**config.mk**
```make
export PLATFORM = ihp-sg13g2
export DESIGN_NAME = seq_multiplier
export DESIGN_NICKNAME = d
export VERILOG_FILES = /design/src/rtl/seq_multiplier.sv
export SDC_FILE = /design/constraint.sdc
export NUM_CORES = 1
export LEC_CHECK = 0
export BUFFER_PORTS_ARGS = -buffer_cell sg13g2_buf_2
export CAP_MARGIN = 20
export CORE_MARGIN = 18
export CORE_UTILIZATION = 35
export CTS_BUF_LIST = sg13g2_buf_2 sg13g2_buf_4 sg13g2_buf_8
export DETAILED_ROUTE_END_ITERATION = 8
export MAX_ROUTING_LAYER = Metal4
export RECOVER_POWER = 25
export SLEW_MARGIN = 20
export SYNTH_ARGS = -nofsm -noshare
export SYNTH_HDL_FRONTEND = slang
export SYNTH_SLANG_ARGS = --single-unit
```
**constraint.sdc**
```tcl
create_clock -name clk -period 11.2 [get_ports clk]
set_input_delay 0.56 -clock clk [delete_from_list [all_inputs] [get_ports clk]]
set_output_delay 0.56 -clock clk [all_outputs]
set_load 0.01 [all_outputs]
```
**src/rtl/seq_multiplier.sv**
```systemverilog
// Iterative shift-add multiplier: one product bit per clock, signed or unsigned operands,
// full 2*N_BITS product held on registered outputs until the next completed multiply.
module seq_multiplier #(
    parameter int N_BITS = 32
) (
    input  logic              clk,
    input  logic              rst,
    input  logic              start,
    input  logic              is_signed,
    input  logic [N_BITS-1:0] src0,
    input  logic [N_BITS-1:0] src1,
    output logic              busy,
    output logic              done,
    output logic [N_BITS-1:0] prod_lo,
    output logic [N_BITS-1:0] prod_hi
);

    localparam int CW = $clog2(N_BITS) + 1;
    localparam logic [CW-1:0]         CNT_ONE  = CW'(1);
    localparam logic [CW-1:0]         CNT_LAST = CW'(N_BITS - 1);
    localparam logic [N_BITS-1:0]     OP_ONE   = {{(N_BITS-1){1'b0}}, 1'b1};
    localparam logic [2*N_BITS-1:0]   ACC_ONE  = {{(2*N_BITS-1){1'b0}}, 1'b1};

    typedef enum logic [1:0] {
        IDLE = 2'd0,
        RUN  = 2'd1,
        FIX  = 2'd2,
        DONE = 2'd3
    } state_t;

    state_t              state_r;
    state_t              state_s;
    logic [N_BITS-1:0]   mcand_r;
    logic [N_BITS-1:0]   mplier_r;
    logic [2*N_BITS-1:0] acc_r;
    logic [2*N_BITS-1:0] prod_r;
    logic                neg_r;
    logic [CW-1:0]       cnt_r;
    logic                busy_r;
    logic                done_r;
    logic                accept_s;
    logic                last_s;
    logic [N_BITS:0]     sum_s;

    // Two's-complement magnitude; the most negative value maps onto itself as an unsigned 2^(N-1).
    function automatic logic [N_BITS-1:0] magnitude(input logic [N_BITS-1:0] v, input logic sgn);
        if (sgn && v[N_BITS-1]) begin
            return ~v + OP_ONE;
        end else begin
            return v;
        end
    endfunction

    // Next-state logic plus the partial-sum adder (carry kept in bit N_BITS).
    always_comb begin
        state_s  = state_r;
        accept_s = start && ((state_r == IDLE) || (state_r == DONE));
        last_s   = (cnt_r == CNT_LAST);
        sum_s    = {1'b0, acc_r[2*N_BITS-1:N_BITS]}
                 + (mplier_r[0] ? {1'b0, mcand_r} : {(N_BITS+1){1'b0}});
        case (state_r)
            IDLE:    state_s = accept_s ? RUN : IDLE;
            RUN:     state_s = last_s ? FIX : RUN;
            FIX:     state_s = DONE;
            DONE:    state_s = accept_s ? RUN : IDLE;
            default: state_s = IDLE;
        endcase
    end

    // State register.
    always_ff @(posedge clk or posedge rst) begin
        if (rst) begin
            state_r <= IDLE;
        end else begin
            state_r <= state_s;
        end
    end

    // Datapath and registered status flags, decoded from the next state.
    always_ff @(posedge clk or posedge rst) begin
        if (rst) begin
            mcand_r  <= {N_BITS{1'b0}};
            mplier_r <= {N_BITS{1'b0}};
            acc_r    <= {(2*N_BITS){1'b0}};
            prod_r   <= {(2*N_BITS){1'b0}};
            neg_r    <= 1'b0;
            cnt_r    <= {CW{1'b0}};
            busy_r   <= 1'b0;
            done_r   <= 1'b0;
        end else begin
            busy_r <= (state_s == RUN) || (state_s == FIX);
            done_r <= (state_s == DONE);
            case (state_r)
                IDLE, DONE: begin
                    if (accept_s) begin
                        mcand_r  <= magnitude(src0, is_signed);
                        mplier_r <= magnitude(src1, is_signed);
                        neg_r    <= is_signed & (src0[N_BITS-1] ^ src1[N_BITS-1]);
                        acc_r    <= {(2*N_BITS){1'b0}};
                        cnt_r    <= {CW{1'b0}};
                    end else begin
                        cnt_r    <= cnt_r;
                    end
                end
                RUN: begin
                    acc_r    <= {sum_s, acc_r[N_BITS-1:1]};
                    mplier_r <= {1'b0, mplier_r[N_BITS-1:1]};
                    cnt_r    <= cnt_r + CNT_ONE;
                end
                FIX: begin
                    // Negating a zero accumulator yields zero, so no -0 can appear.
                    prod_r <= neg_r ? (~acc_r + ACC_ONE) : acc_r;
                end
                default: begin
                    cnt_r <= cnt_r;
                end
            endcase
        end
    end

    assign busy    = busy_r;
    assign done    = done_r;
    assign prod_lo = prod_r[N_BITS-1:0];
    assign prod_hi = prod_r[2*N_BITS-1:N_BITS];

endmodule

```
# Word-level counts from Yosys, hierarchy flattened
# Cells that the tools add are included.
dict set report op_classes {
  reduce_logical 10
  addsub 5
  multipliers 0
  n_mux 13
  shifts 0
  n_eq_ne 8
  n_lt_le_gt_ge 0
  n_div 0
  bitwise_logic 5
}
# op count
set ops {}
lappend ops {{$mux W32} 4}
lappend ops {{$mux W64} 2}
lappend ops {{$pmux W64 S2} 1}
lappend ops {{$add A32 B1 Y32 const B} 2}
lappend ops {{$add A64 B1 Y64 const B} 1}
lappend ops {{$not A32 Y32} 2}
lappend ops {{$not A64 Y64} 1}
lappend ops {{$pmux W32 S2} 1}
lappend ops {{$add A32 B32 Y33} 1}
lappend ops {{$pmux W6 S2} 1}
lappend ops {{$eq A2 B2 Y1 const B} 4}
lappend ops {{$add A6 B1 Y6 const B} 1}
lappend ops {{$eq A6 B5 Y1 const B} 1}
lappend ops {{$mux W6} 1}
lappend ops {{$pmux W2 S3} 1}
lappend ops {{$eq A2 B1 Y1 const B} 2}
lappend ops {{$reduce_and A2 Y1} 2}
lappend ops {{$logic_and A1 B1 Y1} 3}
lappend ops {{$logic_not A2 Y1} 1}
lappend ops {{$logic_or A1 B1 Y1} 2}
lappend ops {{$mux W2} 1}
lappend ops {{$ne A2 B1 Y1 const B} 1}
lappend ops {{$reduce_bool A2 Y1} 1}
lappend ops {{$reduce_or A2 Y1} 1}
lappend ops {{other kinds (3)} 3}
dict set report totals {
  ramBits 0
  regBits 203
  elab_cells 50
  rom_bits 0
  mem_count 0
  latch_bits 0
}

# Longest topological paths before layout
# Gate-level depths: netlist of the first run.
dict set report logic_depth {
  depth_word 7
  depth_mapped 16
  depth_no_buf 13
}

# Worst setup path after synthesis of the first run
# No wires, ideal clock.
dict set report synth_path {
  kind {input port to flip-flop}
  startpoint {in src1[0]}
  endpoint {reg mplier_r[31]}
  cell_stages 14
  t_required_ns 11.071
  arrival_ns 2.480
  setup_slack_ns 8.591
  setup_ns 0.129
  path_cell_list {or4_1 > nor4_1 > and4_1 > buf_1 > nand4_1 > nor4_1 > nand2b_1 > or3_1 > nand3b_1 > nor3_1 > nand2_1 > o21ai_1 > nand3_1 > o21ai_1}
}
dict set report synth_between {
  elab_chain_len 5
}
# item line
set synth_rtl {}
lappend synth_rtl {{from (decl)} 11} ;# input logic [N_BITS-1:0] src1,
lappend synth_rtl {{$not A32 Y32} 48} ;# return ~v + OP_ONE;
lappend synth_rtl {{$add A32 B1 Y32} 48}
lappend synth_rtl {{$mux W32} 47} ;# if (sgn && v[N_BITS-1]) begin
lappend synth_rtl {{$mux W32} 95} ;# if (accept_s) begin
lappend synth_rtl {{$pmux W32 S2} 93} ;# case (state_r)
lappend synth_rtl {{to (signal assigned)} 83} ;# mplier_r <= {N_BITS{1'b0}};
lappend synth_rtl {{to (signal assigned)} 97} ;# mplier_r <= magnitude(src1, is_signed);
lappend synth_rtl {{to (signal assigned)} 107} ;# mplier_r <= {1'b0, mplier_r[N_BITS-1:1]};
lappend synth_rtl {{to (decl)} 34} ;# logic [N_BITS-1:0] mplier_r;
# Every way passes these cells. The select of a mux whose other input is x is not followed.
# A chain may end at the register's enable or synchronous reset.

# Worst setup path after layout of the first run
dict set report layout_path {
  startpoint {reg acc_r[0]}
  endpoint {reg prod_r[63]}
}
dict set report layout_between {
  elab_chain_len 3
}
# item line
set layout_rtl {}
lappend layout_rtl {{from (decl)} 35} ;# logic [2*N_BITS-1:0] acc_r;
lappend layout_rtl {{from (signal assigned)} 84} ;# acc_r <= {(2*N_BITS){1'b0}};
lappend layout_rtl {{from (signal assigned)} 99} ;# acc_r <= {(2*N_BITS){1'b0}};
lappend layout_rtl {{from (signal assigned)} 106} ;# acc_r <= {sum_s, acc_r[N_BITS-1:1]};
lappend layout_rtl {{$not A64 Y64} 112} ;# prod_r <= neg_r ? (~acc_r + ACC_ONE) : acc_r;
lappend layout_rtl {{$add A64 B1 Y64} 112}
lappend layout_rtl {{$mux W64} 112}
lappend layout_rtl {{to (signal assigned)} 85} ;# prod_r <= {(2*N_BITS){1'b0}};
lappend layout_rtl {{to (signal assigned)} 112}
lappend layout_rtl {{to (decl)} 36} ;# logic [2*N_BITS-1:0] prod_r;
# Every way passes these cells.

==> summary.txt, run 1 <==
Core area -> 66,300 um^2
Placed cell areas -> 24,600 um^2
Post-synthesis simple-gate area fraction -> 19.9%
Pins over their fanout limit -> 0
Mux cell area share after synthesis -> 0.389%
GPL Wtd Cong -> 0.646
Hold_sp -> prod_r[27]
Post-synthesis sequential area ratio -> 42.6%
Netlist cell types -> 30
Max-cap viol count -> 0
Wire per inst -> 25.0 um
Post-synthesis compound-gate area fraction -> 18.3%
# DRC -> 0
CP Launch Type -> flop
Post-DP HPWL -> 37,100 um
Final Hold Viols -> 0
Io pins -> 134
Skew-Pair Late Insertion Delay -> 0.27 ns
CP Capture Type -> flop
Fin. max-slew vios -> 0
Total gr overflow -> 0
Clock skew -> 0.00816 ns
TAP cells -> 0
Hold Path Depth -> 2
Pin count of the biggest net entering global routing -> 9
N_diodes -> 0
Setup_tns -> 0 ns
R2r endpoint -> prod_r[63]
RSZ-0062 raised after global routing -> false
Placement Rows -> 68
Run status -> finished clean
Setup Viol. Count Final -> 0
Initial drt markers -> 506
Post-cts resize count -> 0
Proportion of layout cells with a drive suffix above 1 -> 6.00%
Syn-to-layout area delta -> 8.33%
Die height -> 294 um
Synth area leaders -> dfrbpq_1 (43%), o21ai_1 (9.8%), nand2_1 (7.2%), xnor2_1 (5.8%), xor2_1 (5.8%)
Critical Path AT -> 3.02 ns
First-pass GRT wire length -> 72,200 um
Yosys warns -> 1
Hold Path End -> prod_r[27]
Tot GR Track Use -> 9.44%
Critical R2R Launch -> acc_r[0]
Filler Cells Inserted -> 4,328
Vias in the first global route -> 11,500
Post-CTS setup buffers -> 0
Hold_buf cts -> 0
Final Critical Period -> 2.89 ns
Area of the multi-input gates -> 11,700 um^2
Slew HR -> 83.9%
Clock tree root buffer cell -> buf_8
Xor/xnor share of the synthesized area -> 11.6%
Final period util -> 25.8%
HP Class -> reg2reg
Final net count -> 1,884
Cts bufs inserted -> 31
Starting Density -> 35.2%
Htree depth -> 2
Mapped Nets -> 1,709
Util after Layout -> 38.2%
Initial antenna violation count -> 0
VDD IR-drop max -> 2.61 mV
CTS clk-pin slew, worst paths -> 0.03 ns
R2R cell count -> 13
# port buffers -> 133
Tightest Pin Transition -> 0.405 ns
FF-to-FF setup slack -> 8.31 ns
Cell area after synthesis -> 23,300 um^2
FMAX -> 0.346 GHz
Pleak -> 2650 nW
Synthesized netlist cell count -> 1,641
Total power divided by cell area -> 84.8 nW/um^2
TritonCTS clock tree -> done
Placed cell count -> 1,783
Hold WS -> 0.278 ns
Post-route insts no fill -> 1,818
CP Max Fanout -> 6
Design area -> 25,300 um^2
Yosys top cell by area -> dfrbpq_1
Flops & latches, synth -> 203
Vias per cell -> 6.17
Clock Sinks -> 203
Antenna viol nets, final -> 0
Final wirelength -> 45,500 um
Drt pass-1 iters -> 4
Die area -> 86,600 um^2
Type of the worst setup path -> reg2reg
Main combinational cell family by area after synthesis -> simple AND/OR/NAND/NOR gates
Synth top area share -> 42.6%
FF+latch area -> 9940 um^2
Die width -> 294 um
Worst endpoint required time -> 11.33 ns
Avg Cell Area, Syn -> 14.2 um^2
DR vias -> 11,200
Max Root-Sink Buffers -> 3
[registers in the layout, summed over array words and instances (netlist names)]
| register | count |
|---|---|
| acc_r | 64 |
| busy | 1 |
| cnt_r | 6 |
| done | 1 |
| mcand_r | 32 |
| mplier_r | 32 |
| neg_r | 1 |
| prod_r | 64 |
| state_r | 2 |
[layout by cell type (no fill, tap or decap)]
cell type and count:
a21o_1 15, a21oi_1 49, a221oi_1 18, a22oi_1 102, and2_1 17, and3_1 5
and4_1 4, buf_1 222, buf_2 67, buf_8 34, dfrbpq_1 203, inv_1 111
inv_2 1, mux2_1 5, nand2_1 233, nand2b_1 27, nand3_1 31, nand3b_1 4
nand4_1 14, nor2_1 114, nor2b_1 23, nor3_1 30, nor3_2 1, nor4_1 19
nor4_2 6, o21ai_1 251, or2_1 15, or3_1 8, or4_1 3, xnor2_1 93
xor2_1 93
[Yosys cell counts (all sizes together)]
cell type    n
a21o        15
a21oi       49
a221oi      18
a22oi      102
and2        17
and3         5
and4         4
buf        147
dfrbpq     203
inv        111
mux2         5
nand2      233
nand2b      27
nand3       31
nand3b       4
nand4       14
nor2       114
nor2b       23
nor3        31
nor4        25
o21ai      251
or2         15
or3          8
or4          3
xnor2       93
xor2        93
[worst max-delay path, cell delays in order (launching register included)]
cell and delay, ns:
dfrbpq_1 0.22, or4_1 0.26, nor4_2 0.17, nand4_1 0.24, nor4_2 0.19, nand4_1 0.23
nor4_2 0.34, nand4_1 0.28, or4_1 0.26, or3_1 0.20, nor3_2 0.10, a21oi_1 0.10
xnor2_1 0.11, o21ai_1 0.08
[layout make-up]
cell class / count / area share (%)
Timing Repair Buffer: 289 / 8.77
Sequential cell: 203 / 39.3
Multi-Input combinational cell: 1180 / 46.3
Clock inverter: 1 / 0.0287
Clock buffer: 34 / 3.17
Inverter: 111 / 2.39
[per-stage QoR]
stage	total power [mW]	setup slack [ns]
final	2.14	8.31
after global routing	2.26	7.99
after CTS	2.16	8.27
after detailed placement	1.75	8.16
after global placement	1.74	8.23
after floorplan	1.63	6.99
[worst max-delay path by stage]
stage / start / end / cells past startpoint / slack, ns
final: acc_r[0] / prod_r[63] / 13 / 8.31
after global routing: acc_r[0] / prod_r[63] / 13 / 7.99
after CTS: acc_r[0] / prod_r[63] / 13 / 8.27
after detailed placement: src1[0] / mplier_r[31] / 14 / 8.16
after global placement: src1[0] / mplier_r[31] / 14 / 8.23
after floorplan: rst / acc_r[0] / 1 / 6.99
[report_power, final]
group / switching (mW) / total, mW / internal [mW]
clock network: 0.176 / 0.402 / 0.224
registers: 0.0915 / 1.22 / 1.12
logic: 0.300 / 0.527 / 0.226
total: 0.567 / 2.14 / 1.57
[per-layer routing]
metal | wire length (um) | vias to the layer above | GRT usage (%)
Metal4 | 882 | 0 | 0.0298
Metal1 | - | 6017 | -
Metal5 | 0 | - | -
Metal2 | 22700 | 5050 | 15.6
Metal3 | 21900 | 158 | 12.0
[kinds of logic (layout without fill, tap and decap cells)]
group | count (synthesis) | in the layout
AOI/OAI and AO/OA | 435 | 435
xor gates and xnor gates | 186 | 186
DFF | 203 | 203
and+or+nand+nor | 554 | 554
buffers and inverters | 258 | 435
muxes | 5 | 5
No activity file was read; power rests on OpenSTA's default activity.
==> inputs of run 2 (changes only) <==
==> constraint.sdc (replaced) <==
create_clock -name clk -period 2.8 [get_ports clk]
set_input_delay 0.14 -clock clk [delete_from_list [all_inputs] [get_ports clk]]
set_output_delay 0.14 -clock clk [all_outputs]
set_load 0.01 [all_outputs]
==> run 2 against run 1 <==
  * Critical path depth grew 2
  * Sequential power grew to 4.0 times the previous value
  * Sequential share of layout area shrank 0.35 points
  * Clock skew shrank 0.00052 ns
==> summary.txt, run 2 (same netlist as run 1, synthesis figures left out) <==
Most frequent cells in the layout -> o21ai_1 (251), nand2_1 (233), dfrbpq_1 (203) (was o21ai_1 (251), nand2_1 (233), buf_1 (222))
Crit path cell chain -> buf_2, buf_1, buf_2, a21oi_1, nor4_1, nor2b_1, a221oi_1, o21ai_1, a21oi_1, o21ai_1, nand2_1, a21o_1, a21oi_1, xor2_1, o21ai_1 (was or4_1, nor4_2, nand4_1, nor4_2, nand4_1, nor4_2, nand4_1, or4_1, or3_1, nor3_2, a21oi_1, xnor2_1, o21ai_1)
Io pins -> 134 (unchanged)
Crit-path max cell delay -> 0.28 ns (was 0.34 ns)
Die width -> 294 um (unchanged)
VDD IR-drop max -> 5.75 mV (was 2.61 mV)
FF-to-FF setup slack -> 0.21 ns (was 8.31 ns)
Pin count of the biggest net entering global routing -> 9 (unchanged)
Total power divided by cell area -> 337 nW/um^2 (was 84.8 nW/um^2)
CP Launch Type -> flop (unchanged)
# DRC -> 0 (unchanged)
Tot GR Track Use -> 9.62% (was 9.44%)
# port buffers -> 133 (unchanged)
Htree depth -> 2 (unchanged)
Critical Path AT -> 2.73 ns (was 3.02 ns)
Final Hold Viols -> 0 (unchanged)
Hold WS -> 0.0480 ns (was 0.278 ns)
CP max stage cell -> dfrbpq_1 (was nor4_2)
Slew HR -> 80.5% (was 83.9%)
Drt pass-1 iters -> 5 (was 4)
CP Max Fanout -> 8 (was 6)
Max Root-Sink Buffers -> 3 (unchanged)
TritonCTS clock tree -> done (unchanged)
Setup Viol. Count Final -> 0 (unchanged)
Final wirelength -> 46,600 um (was 45,500 um)
Top delay family on crit path -> compound AO/OA/AOI/OAI gates (was simple AND/OR/NAND/NOR gates)
Post-DP HPWL -> 37,600 um (was 37,100 um)
GPL Wtd Cong -> 0.641 (was 0.646)
Clock tree root buffer cell -> buf_8 (unchanged)
Core area -> 66,300 um^2 (unchanged)
Pleak -> 2650 nW (about the same)
Skew-Pair Late Insertion Delay -> 0.27 ns (about the same)
Largest registers -> acc_r: 64 flops, prod_r: 64 flops (unchanged)
Util after Layout -> 38.5% (was 38.2%)
Initial drt markers -> 574 (was 506)
N_diodes -> 0 (unchanged)
Fin. max-slew vios -> 0 (unchanged)
Metal4 WL -> 800 um (was 882 um)
Hold_buf cts -> 0 (unchanged)
TAP cells -> 0 (unchanged)
Max-cap viol count -> 0 (unchanged)
Die height -> 294 um (unchanged)
Antenna viol nets, final -> 0 (unchanged)
Cts bufs inserted -> 31 (unchanged)
Tightest Pin Transition -> 0.490 ns (was 0.405 ns)
WL Metal2 -> 23,700 um (was 22,700 um)
Starting Density -> 35.2% (unchanged)
Worst endpoint required time -> 2.94 ns (was 11.33 ns)
HP Class -> in2reg (was reg2reg)
Total gr overflow -> 0 (unchanged)
Clock Sinks -> 203 (unchanged)
First-pass GRT wire length -> 73,500 um (was 72,200 um)
Commonest non-fill, non-tap cell in the layout -> o21ai_1 (unchanged)
Die area -> 86,600 um^2 (unchanged)
Vias per cell -> 6.17 (about the same)
Clock skew -> 0.00764 ns (was 0.00816 ns)
Final net count -> 1,902 (was 1,884)
Wire per inst -> 25.4 um (was 25.0 um)
Buffer and inverter count on the worst path -> 3 (was 0)
CTS clk-pin slew, worst paths -> 0.04 ns (was 0.03 ns)
Pins over their fanout limit -> 0 (unchanged)
Placement Rows -> 68 (unchanged)
Syn-to-layout area delta -> 9.30% (was 8.33%)
CP Capture Type -> flop (unchanged)
Run status -> finished clean (unchanged)
Proportion of layout cells with a drive suffix above 1 -> 9.15% (was 6.00%)
Metal3 WL -> 22,100 um (was 21,900 um)
Initial antenna violation count -> 0 (unchanged)
RSZ-0062 raised after global routing -> true (was false)
Final period util -> 92.4% (was 25.8%)
DR vias -> 11,300 (was 11,200)
Vias in the first global route -> 11,500 (about the same)
Pwr Total -> 8.60 mW (was 2.14 mW)
Final Critical Period -> 2.59 ns (was 2.89 ns)
Type of the worst setup path -> reg2reg (unchanged)
FMAX -> 0.387 GHz (was 0.346 GHz)
-- run 2: cell count changes in the layout (fill, tap and decap cells not counted) --
cell	change
inv_1	+1
inv_2	-1
buf_1	-42
buf_2	+60
buf_8	-1
inv_4	+1
-- run 2: worst reg2reg max path: stages, from the launching register on --
cell and delay (ns):
dfrbpq_1 0.28, buf_2 0.18, buf_1 0.17, buf_2 0.16
a21oi_1 0.12, nor4_1 0.19, nor2b_1 0.14, a221oi_1 0.17
o21ai_1 0.15, a21oi_1 0.10, o21ai_1 0.19, nand2_1 0.14
a21o_1 0.13, a21oi_1 0.11, xor2_1 0.14, o21ai_1 0.08
-- run 2: path summary, 6_finish.rpt --
path,endpoint,startpoint,depth (start not counted)
setup / recovery,acc_r[47],mplier_r[0],15
hold / removal,mplier_r[29],start,2
setup reg to reg,acc_r[47],mplier_r[0],15
hold reg to reg,prod_r[12],prod_r[12],2
max in group asynchronous,mcand_r[0],rst,5
min in group asynchronous,mplier_r[6],rst,2
-- run 2: final cells by class --
class,count,area [um^2]
Clock buffer,33,778
Clock inverter,2,16.3
Fill cell,4234,40700
Inverter,111,604
Multi-Input combinational cell,1180,11700
Sequential cell,203,9940
Timing Repair Buffer,307,2460
-- run 2: per-stage QoR --
step	cell area [um^2]	instances	setup WS, ns	setup TNS [ns]
floorplan	23300	1641	0.353	0
global placement	24700	1797	0.0146	0
detailed placement	24700	1797	-0.0257	-0.0257
CTS	25500	1833	0.0795	0
global route	25500	1836	-0.0120	-0.0120
finish	25500	1836	0.213	0
-- run 2: per-layer routing --
metal,share of wire (%),GRT usage [%],up-vias
Metal1,-,-,6059
Metal2,51,16.2,5105
Metal3,47,12.0,169
Metal4,1.7,0.0496,0
Metal5,0,-,-
-- run 2: what timing repair did --
item / 4_1_cts / 5_1_grt
setup buffers: 1 / 3
resized for setup: 0 / 2
pin swaps: 1 / 2
endpoints found under the setup margin: 2 / 9
-- run 2: report_power, final --
group | total, mW | switching, mW | internal [mW]
clock | 1.60 | 0.726 | 0.872
combinational | 2.15 | 1.22 | 0.928
sequential | 4.85 | 0.360 | 4.49
